===== config.mk =====
export PLATFORM = asap7
export DESIGN_NAME = pipe_step_ctrl_flat
export DESIGN_NICKNAME = d
export VERILOG_FILES = /design/src/rtl/pipe_step_ctrl_if.sv /design/src/rtl/pipe_step_ctrl.sv /design/src/flat_wrapper.sv
export SDC_FILE = /design/constraint.sdc
export NUM_CORES = 1
export LEC_CHECK = 0
export BUFFER_PORTS_ARGS = -buffer_cell BUFx4_ASAP7_75t_R
export CORE_MARGIN = 2
export CORE_UTILIZATION = 29
export CORNER = BC
export DETAILED_ROUTE_END_ITERATION = 12
export GPL_TIMING_DRIVEN = 0
export PLACE_DENSITY = 0.49
export SETUP_SLACK_MARGIN = 30.0
export SYNTH_ARGS = -nofsm -noshare
export SYNTH_HDL_FRONTEND = slang
export SYNTH_SLANG_ARGS = --single-unit
export TNS_END_PERCENT = 30

===== constraint.sdc =====
# times in ps, capacitances in fF
create_clock -name clk -period 250 [get_ports clk]
set_input_delay 50 -clock clk [delete_from_list [all_inputs] [get_ports clk]]
set_output_delay 50 -clock clk [all_outputs]
set_load 10 [all_outputs]

===== src/rtl/pipe_step_ctrl_if.sv =====
// Control/status bundle between the board-facing debug logic and the pipeline step sequencer.
interface pipe_step_ctrl_if #(
  parameter int BURST_W = 8
);
  logic               btn_run;
  logic               btn_step;
  logic               btn_halt;
  logic [BURST_W-1:0] burst_len;
  logic               bp_en;
  logic [31:0]        bp_pc;
  logic [31:0]        if_pc;
  logic               step;
  logic [1:0]         state;
  logic               bp_hit;
  logic [31:0]        adv_cnt;

  modport master (
    output btn_run, btn_step, btn_halt, burst_len, bp_en, bp_pc, if_pc,
    input  step, state, bp_hit, adv_cnt
  );

  modport slave (
    input  btn_run, btn_step, btn_halt, burst_len, bp_en, bp_pc, if_pc,
    output step, state, bp_hit, adv_cnt
  );
endinterface


===== src/rtl/pipe_step_ctrl.sv =====
// Run/step/breakpoint sequencer: debounced buttons drive the global pipeline advance enable.
//   state   | meaning
//   S_HALT  | pipeline frozen, waiting for run or step press
//   S_RUN   | free run until halt press or breakpoint
//   S_BURST | advance a fixed number of cycles, then halt
//   S_BPHIT | frozen on breakpointed fetch PC
module pipe_step_ctrl #(
  parameter int DEB_CYC = 4,
  parameter int BURST_W = 8
) (
  input logic            clk,
  input logic            rst,
  pipe_step_ctrl_if.slave bus
);
  localparam int CW = $clog2(DEB_CYC + 1);

  typedef enum logic [1:0] {
    S_HALT  = 2'd0,
    S_RUN   = 2'd1,
    S_BURST = 2'd2,
    S_BPHIT = 2'd3
  } state_t;

  logic [2:0]         w_raw;
  logic [2:0]         r_sync1;
  logic [2:0]         r_sync2;
  logic [CW-1:0]      r_deb_cnt [3];
  logic [2:0]         w_pulse;
  logic               w_run_p;
  logic               w_step_p;
  logic               w_halt_p;

  state_t             r_state;
  state_t             w_state_nxt;
  logic [BURST_W-1:0] r_remaining;
  logic [BURST_W-1:0] w_remaining_nxt;
  logic [BURST_W-1:0] w_burst_load;
  logic               r_skip;
  logic               w_skip_nxt;
  logic               r_bp_hit;
  logic [31:0]        r_adv_cnt;
  logic               w_pc_eq;
  logic               w_bp_match;
  logic               w_step;

  assign w_raw = {bus.btn_halt, bus.btn_step, bus.btn_run};

  // Counter saturates at DEB_CYC so a held button pulses only once per press.
  always_ff @(posedge clk) begin
    if (rst) begin
      r_sync1 <= '0;
      r_sync2 <= '0;
      for (int i = 0; i < 3; i++) r_deb_cnt[i] <= '0;
    end else begin
      r_sync1 <= w_raw;
      r_sync2 <= r_sync1;
      for (int i = 0; i < 3; i++) begin
        if (!r_sync2[i])
          r_deb_cnt[i] <= '0;
        else if (r_deb_cnt[i] != CW'(DEB_CYC))
          r_deb_cnt[i] <= r_deb_cnt[i] + 1'b1;
      end
    end
  end

  always_comb begin
    for (int i = 0; i < 3; i++)
      w_pulse[i] = r_sync2[i] & (r_deb_cnt[i] == CW'(DEB_CYC - 1));
  end

  assign w_run_p  = w_pulse[0];
  assign w_step_p = w_pulse[1];
  assign w_halt_p = w_pulse[2];

  assign w_pc_eq      = (bus.if_pc == bus.bp_pc);
  assign w_bp_match   = bus.bp_en & w_pc_eq & ~r_skip;
  assign w_step       = ((r_state == S_RUN) | (r_state == S_BURST)) & ~w_bp_match & ~w_halt_p;
  assign w_burst_load = (bus.burst_len == '0) ? BURST_W'(1) : bus.burst_len;

  always_comb begin
    w_state_nxt     = r_state;
    w_remaining_nxt = r_remaining;
    w_skip_nxt      = r_skip & w_pc_eq;
    case (r_state)
      S_HALT: begin
        if (w_run_p) begin
          w_state_nxt = S_RUN;
        end else if (w_step_p) begin
          w_state_nxt     = S_BURST;
          w_remaining_nxt = w_burst_load;
        end
      end
      S_RUN: begin
        if (w_halt_p)        w_state_nxt = S_HALT;
        else if (w_bp_match) w_state_nxt = S_BPHIT;
      end
      S_BURST: begin
        if (w_halt_p) begin
          w_state_nxt = S_HALT;
        end else if (w_bp_match) begin
          w_state_nxt = S_BPHIT;
        end else begin
          w_remaining_nxt = r_remaining - 1'b1;
          if (r_remaining == BURST_W'(1)) w_state_nxt = S_HALT;
        end
      end
      S_BPHIT: begin
        if (w_halt_p) begin
          w_state_nxt = S_HALT;
        end else if (w_run_p) begin
          w_state_nxt = S_RUN;
          w_skip_nxt  = 1'b1;
        end else if (w_step_p) begin
          w_state_nxt     = S_BURST;
          w_remaining_nxt = w_burst_load;
          w_skip_nxt      = 1'b1;
        end
      end
      default: w_state_nxt = S_HALT;
    endcase
  end

  always_ff @(posedge clk) begin
    if (rst) begin
      r_state     <= S_HALT;
      r_remaining <= '0;
      r_skip      <= 1'b0;
      r_bp_hit    <= 1'b0;
      r_adv_cnt   <= '0;
    end else begin
      r_state     <= w_state_nxt;
      r_remaining <= w_remaining_nxt;
      r_skip      <= w_skip_nxt;
      r_bp_hit    <= (w_state_nxt == S_BPHIT);
      if (w_step) r_adv_cnt <= r_adv_cnt + 32'd1;
    end
  end

  assign bus.step    = w_step;
  assign bus.state   = r_state;
  assign bus.bp_hit  = r_bp_hit;
  assign bus.adv_cnt = r_adv_cnt;
endmodule


===== src/flat_wrapper.sv =====
// flat-port wrapper written by rule: the top's interface ports become plain ports
module pipe_step_ctrl_flat 
#(
  parameter int DEB_CYC = 4,
  parameter int BURST_W = 8
)
  (clk, rst, bus_btn_run, bus_btn_step, bus_btn_halt, bus_burst_len, bus_bp_en, bus_bp_pc, bus_if_pc, bus_step, bus_state, bus_bp_hit, bus_adv_cnt);
  pipe_step_ctrl_if #(.BURST_W(BURST_W)) bus_i ();
  input logic clk;
  input logic rst;
  input wire logic [$bits(bus_i.btn_run)-1:0] bus_btn_run;
  input wire logic [$bits(bus_i.btn_step)-1:0] bus_btn_step;
  input wire logic [$bits(bus_i.btn_halt)-1:0] bus_btn_halt;
  input wire logic [$bits(bus_i.burst_len)-1:0] bus_burst_len;
  input wire logic [$bits(bus_i.bp_en)-1:0] bus_bp_en;
  input wire logic [$bits(bus_i.bp_pc)-1:0] bus_bp_pc;
  input wire logic [$bits(bus_i.if_pc)-1:0] bus_if_pc;
  output wire logic [$bits(bus_i.step)-1:0] bus_step;
  output wire logic [$bits(bus_i.state)-1:0] bus_state;
  output wire logic [$bits(bus_i.bp_hit)-1:0] bus_bp_hit;
  output wire logic [$bits(bus_i.adv_cnt)-1:0] bus_adv_cnt;
  assign bus_i.btn_run = bus_btn_run;
  assign bus_i.btn_step = bus_btn_step;
  assign bus_i.btn_halt = bus_btn_halt;
  assign bus_i.burst_len = bus_burst_len;
  assign bus_i.bp_en = bus_bp_en;
  assign bus_i.bp_pc = bus_bp_pc;
  assign bus_i.if_pc = bus_if_pc;
  assign bus_step = bus_i.step;
  assign bus_state = bus_i.state;
  assign bus_bp_hit = bus_i.bp_hit;
  assign bus_adv_cnt = bus_i.adv_cnt;
  pipe_step_ctrl #(.DEB_CYC(DEB_CYC), .BURST_W(BURST_W)) u_core (.clk(clk), .rst(rst), .bus(bus_i));
endmodule

==> results of run 1 <==
-- critical path: stages --
cell	delay, ps
BUFx4f	11
XNOR2x2	20
AND4x1	22
AND4x1	23
BUFx3	15
AO31x2	20
INVx4	7
BUFx12f	13
BUFx12f	13
-- what timing repair did --
action	in CTS	in global routing
pin swaps	48	8
gates cloned	1	0
setup buffers	19	3
gates resized for setup	81	9
endpoints found under the setup margin	14	16
-- per-layer routing --
layer / GRT usage, % / vias to the layer above / part of all wire [%]
M7: 0 / - / 0
M3: 9.848 / 269 / 42
M2: 11.25 / 2464 / 38
M5: 1.727 / 0 / 3.3
M1: - / 1919 / -
M4: 4.800 / 44 / 17
M6: 0 / 0 / 0
-- logic make-up after synthesis --
kind of cell / after synthesis / share of synthesized area, %
compound gates: 88 / 19.97
xor+xnor: 76 / 19.92
buf+inv: 69 / 5.909
flops: 59 / 28.12
simple gates: 169 / 26.09
-- path summary, 6_finish.rpt --
kind / endpoint / depth (start not counted) / slack (ps) / startpoint
setup / recovery: bus_step / 9 / 2 / bus_bp_pc[4]
hold / removal: u_core.r_sync1[1] / 2 / 20 / bus_btn_step
setup reg to reg: u_core.bus.adv_cnt[29] / 6 / 30 / u_core.bus.adv_cnt[4]
hold reg to reg: u_core.r_sync2[1] / 1 / 34 / u_core.r_sync1[1]
-- through the flow --
step | instances | total power, mW | instance area, um^2 | TNS, ps | setup WS [ps]
floorplan | 461 | 0.4561 | 61.31 | 0 | 10.60
global placement | 679 | 0.5166 | 75.83 | -155.2 | -50.11
detailed placement | 679 | 0.5180 | 75.83 | -162.6 | -50.52
CTS | 715 | 0.8804 | 81.47 | 0 | 1.259
global route | 718 | 0.8959 | 81.97 | -3.973 | -3.973
finish | 718 | 0.8746 | 81.97 | 0 | 2.021
-- cells in the final DEF (no fill, tap or decap), types with 23 or more instances in the layout --
cell	count
INVx1	51
BUFx4	55
OR4x1	23
XNOR2x2	39
BUFx4f	60
XOR2x2	37
NOR2x1	24
AND3x1	24
BUFx3	28
DFFHQNx1	55
-- final cells by class --
class | count | area [um^2] | share of cell area, %
multi-input cells | 334 | 40.74 | 49.70
flip-flops and latches | 59 | 17.26 | 21.06
repair buffers | 134 | 14.81 | 18.07
well taps | 106 | 3.091 | 3.771
inverters | 54 | 2.449 | 2.988
clock buffers | 15 | 2.172 | 2.650
plain buffers | 15 | 1.371 | 1.672
clock inverters | 1 | 0.07290 | 0.08894
-- sequential cells by signal, indices dropped and copies added, names as in the netlist --
signal and flops:
u_core.bus.adv_cnt 32, u_core.bus.bp_hit 1, u_core.bus.state 2, u_core.r_deb_cnt 9, u_core.r_remaining 8, u_core.r_skip 1, u_core.r_sync1 3, u_core.r_sync2 3
-- power groups by stage --
stage / sequential (mW) / combinational, mW / clock (mW)
2_1_floorplan: 0.371 / 0.0849 / 0
3_3_place_gp: 0.371 / 0.145 / 0
3_5_place_dp: 0.371 / 0.147 / 0
4_1_cts: 0.359 / 0.151 / 0.371
5_1_grt: 0.358 / 0.155 / 0.382
6_report: 0.359 / 0.150 / 0.366
==> run summary, run 1 <==
Critical Path RT = 200 ps
Yosys warning total = 1
Worst Path Arrival = 198 ps
fin util = 39.58%
Reg clk slew, reported paths = 16 ps
grt ovf = 0
die area = 343.2 um^2
fmax = 4.033 GHz
syn nets = 539
fin crit period = 248.0 ps
crit share post-route = 99.19%
vias per cell = 6.540
worst rel slew slack = 83.72%
maxcap violations = 0
detailed-route via count = 4696
die width = 18.53 um
ys async rst share = 0%
worst slew pin tran = 52.11 ps
Hold-fix buffers, CTS = 0
Clk Latency, worst-skew pair = 46 ps
count leader, synth = DFFHQNx1
cell taking the most area after synthesis = DFFHQNx1
DRT M2 WL = 600 um
switching power = 0.1902 mW
synth top area cells = DFFHQNx1 28%, XNOR2x2 10%, XOR2x2 9.7%
crit-path max FO = 2
RSZ-0062 raised after global routing = yes
fillers = 998
Pre-antenna DRT Iters = 4
Yosys reg bits = 59
critical path class = in -> out
Internal Power = 0.6843 mW
Pleak = 59.60 nW
DR WL M4 = 266 um
vias in the first global route = 4554
Routed Antenna Nets = 0
synth unique cells = 40
top cell type's share of synthesized area = 28.12%
Post-Synthesis Cells = 461
M3 wire len = 671 um
Area Growth Syn to Fin = 33.95%
Setup Viol. Count Final = 0
sequential-to-total area share from yosys stat = 28.12%
Post-DP HPWL = 1.283 mm
Hold Crit Class = in -> reg
Fin Hold WS = 19.69 ps
H-tree levels = 3
largest net degree at the start of global routing = 11
peak supply drop = 3.285 mV
DRC = 0
Cell Pwr Density = 10670 mW/mm^2
Starting Density = 29.55%
Hold Vio Cnt, Final = 0
Core ar. = 207.1 um^2
startpoint types = input pin
Comb pwr share = 17.1%
CTS root buf = BUFx4
layout cell share with drive strength beyond 1 = 53.92%
number of diodes = 0
PortBufs = 112
WL per Instance = 2.216 um
io pins = 114
Post-Synthesis Cell Area = 61.19 um^2
# clock sinks = 59
final net count = 685
TritonCTS clock tree = built
GRT Util Overall = 5.585%
Sequential Power Share = 41.0%
critical path capture point type = primary output
row cnt = 53
clk buf depth = 2
clock power share = 41.8%
Synth Area per Inst = 0.1327 um^2
DR iter-0 viols = 89
Die H = 18.53 um
CTS buffer count = 9
list of most frequent post-synthesis cells = 59 x DFFHQNx1, 52 x INVx1, 39 x XNOR2x2
gpl congestion = 0.5358
status = finished, final reports clean
Net Sw Frac = 21.75%
Final Max Slew Viols = 0
first-pass GRT wire length = 2.423 mm
ys flop type = DFFHQNx1
Fin Clk Skew = 2.894 ps
routed wire length = 1.591 mm
No activity file was read; power rests on OpenSTA's default activity.
==> run 2: changes to the inputs <==
--- a/config.mk
+++ b/config.mk
@@ -6,12 +6,14 @@
 export NUM_CORES = 1
 export LEC_CHECK = 0
 export BUFFER_PORTS_ARGS = -buffer_cell BUFx4_ASAP7_75t_R
+export CELL_PAD_IN_SITES_DETAIL_PLACEMENT = 1
+export CELL_PAD_IN_SITES_GLOBAL_PLACEMENT = 2
 export CORE_MARGIN = 2
 export CORE_UTILIZATION = 29
 export CORNER = BC
 export DETAILED_ROUTE_END_ITERATION = 12
 export GPL_TIMING_DRIVEN = 0
-export PLACE_DENSITY = 0.49
+export PLACE_DENSITY = 0.75
 export SETUP_SLACK_MARGIN = 30.0
 export SYNTH_ARGS = -nofsm -noshare
 export SYNTH_HDL_FRONTEND = slang
==> run summary, run 2 (synthesis results as in run 1) <==
WL per Instance = 2.311 um
max reg flops = 32
GR peak layer = M3
fin crit period = 250.0 ps
clk buf depth = 2
M2 usage = 11.04%
area of the multi-input gates = 40.68 um^2
commonest non-fill, non-tap cell in the layout = DFFHQNx1
TritonCTS clock tree = built
Hold Vio Cnt, Final = 0
status = finished, final reports clean
gpl congestion = 0.5518
CTS root buf = BUFx4
final net count = 683
grt ovf = 0
critical path cell sequence = BUFx4f, XNOR2x2, AND4x1, AND4x1, BUFx3, AO31x2, INVx4, BUFx12f, BUFx12f
Routed Antenna Nets = 0
vias per cell = 6.492
Pre-antenna DRT Iters = 4
H-tree levels = 3
crit-path max FO = 2
worst rel slew slack = 83.56%
M4 Usage GRT = 4.936%
Critical Path RT = 200 ps
Final Max Slew Viols = 0
layout cell share with drive strength beyond 1 = 53.77%
Clk Latency, worst-skew pair = 46 ps
Die H = 18.53 um
fin util = 39.50%
peak supply drop = 2.790 mV
GRT Util Overall = 5.851%
Internal Power = 0.6259 mW
first-pass GRT wire length = 2.558 mm
Reg area = 17.25 um^2
fmax = 4.000 GHz
Post-DP HPWL = 1.331 mm
Hold-fix buffers, CTS = 0
DRC = 0
M3 wire len = 748 um
fillers = 1225
# clock sinks = 59
clock power share = 36.4%
critical path capture point type = primary output
GR Util M3 = 11.23%
die width = 18.53 um
delay-heaviest family, CP = buffers and inverters
Tot Pwr = 0.8066 mW
Hold Crit Class = in -> reg
Fin Clk Skew = 2.738 ps
Core ar. = 207.1 um^2
Crit-path slowest cell = AND4x1
most frequent cells in the layout = 56 x DFFHQNx1, 55 x BUFx4, 52 x BUFx4f
worst slew pin tran = 52.60 ps
vias in the first global route = 4757
Worst Path Arrival = 200 ps
number of diodes = 0
Reg clk slew, reported paths = 16 ps
maxcap violations = 0
largest net degree at the start of global routing = 11
Cell Pwr Density = 9860 mW/mm^2
RSZ-0062 raised after global routing = yes
critical path class = in -> out
CP bufs+invs = 5
Net Sw Frac = 22.40%
row cnt = 53
CTS buffer count = 9
detailed-route via count = 4648
startpoint types = input pin
Area Growth Syn to Fin = 33.69%
io pins = 114
DRT M2 WL = 606 um
Pleak = 59.44 nW
Sequential Power Share = 44.5%
DR iter-0 viols = 99
crit share post-route = 99.99%
Comb pwr share = 19.1%
Setup Viol. Count Final = 0
routed wire length = 1.655 mm
switching power = 0.1807 mW
Fin Hold WS = 20.36 ps
die area = 343.2 um^2
PortBufs = 112
max incr delay on CP = 24 ps
DR WL M4 = 252 um
Starting Density = 29.55%
[run 2: changes by cell type in the layout (fill, tap and decap cells not counted)]
cell,before,now
AND5x1,5,4
AND5x2,0,1
AO31x2,10,9
BUFx12,2,1
BUFx12f,3,4
BUFx2,8,10
BUFx24,1,0
BUFx3,28,25
BUFx4f,60,52
BUFx6f,7,17
DFFHQNx1,55,56
DFFHQNx2,4,3
INVx2,1,2
INVx3,2,0
[run 2: repair_timing]
item / CTS / global route
setup buffers: 21 / 0
hold endpoints to repair: 0 / 0
endpoints found under the setup margin: 14 / 14
pin swaps: 49 / 11
gates resized for setup: 94 / 7
[run 2: worst reg2reg max path, delay by kind of cell (launching register included)]
| family | cells | stage delay [ps] |
|---|---|---|
| AO/OA/AOI/OAI | 2 | 35 |
| AND/OR/NAND/NOR | 4 | 141 |
| flip-flops | 1 | 41 |
[run 2: power by group through the flow]
stage	Combinational (mW)	Clock, mW	Sequential [mW]
finish	0.154	0.293	0.359
global route	0.160	0.311	0.359
CTS	0.155	0.297	0.359
detailed placement	0.147	0	0.371
global placement	0.145	0	0.371
floorplan	0.0849	0	0.371
[run 2: path summary, 6_finish.rpt]
| check | cells after the start | from | slack, ps | to |
|---|---|---|---|---|
| hold reg to reg | 1 | u_core.r_sync1[2] | 34 | u_core.r_sync2[2] |
| setup reg to reg | 6 | u_core.bus.adv_cnt[2] | 25 | u_core.bus.adv_cnt[30] |
| setup / recovery | 9 | bus_bp_pc[29] | 0.02 | bus_step |
| hold / removal | 2 | bus_btn_halt | 20 | u_core.r_sync1[2] |
[run 2: area by class of cell]
class	instances	share of cell area [%]
timing repair buffer	133	18.57
clock buffer	16	2.156
inverter	54	2.976
sequential	59	21.08
multi-input combinational	333	49.72
tap	106	3.778
buffer	15	1.711
[run 2: routing by layer]
metal	vias up	share of wire [%]
M1	1912	-
M2	2472	37
M3	217	45
M4	47	15
M5	0	2.9
M6	0	0
M7	-	0
[run 2: metrics by stage]
stage | setup TNS, ps | setup WS, ps | std cells | cell area [um^2]
2_1_floorplan | 0 | 10.60 | 461 | 61.31
3_3_place_gp | -153.7 | -50.17 | 679 | 75.83
3_5_place_dp | -189.7 | -52.01 | 679 | 75.83
4_1_cts | 0 | 0.4600 | 716 | 81.44
5_1_grt | -5.363 | -5.363 | 716 | 81.81
6_report | 0 | 0.02115 | 716 | 81.81
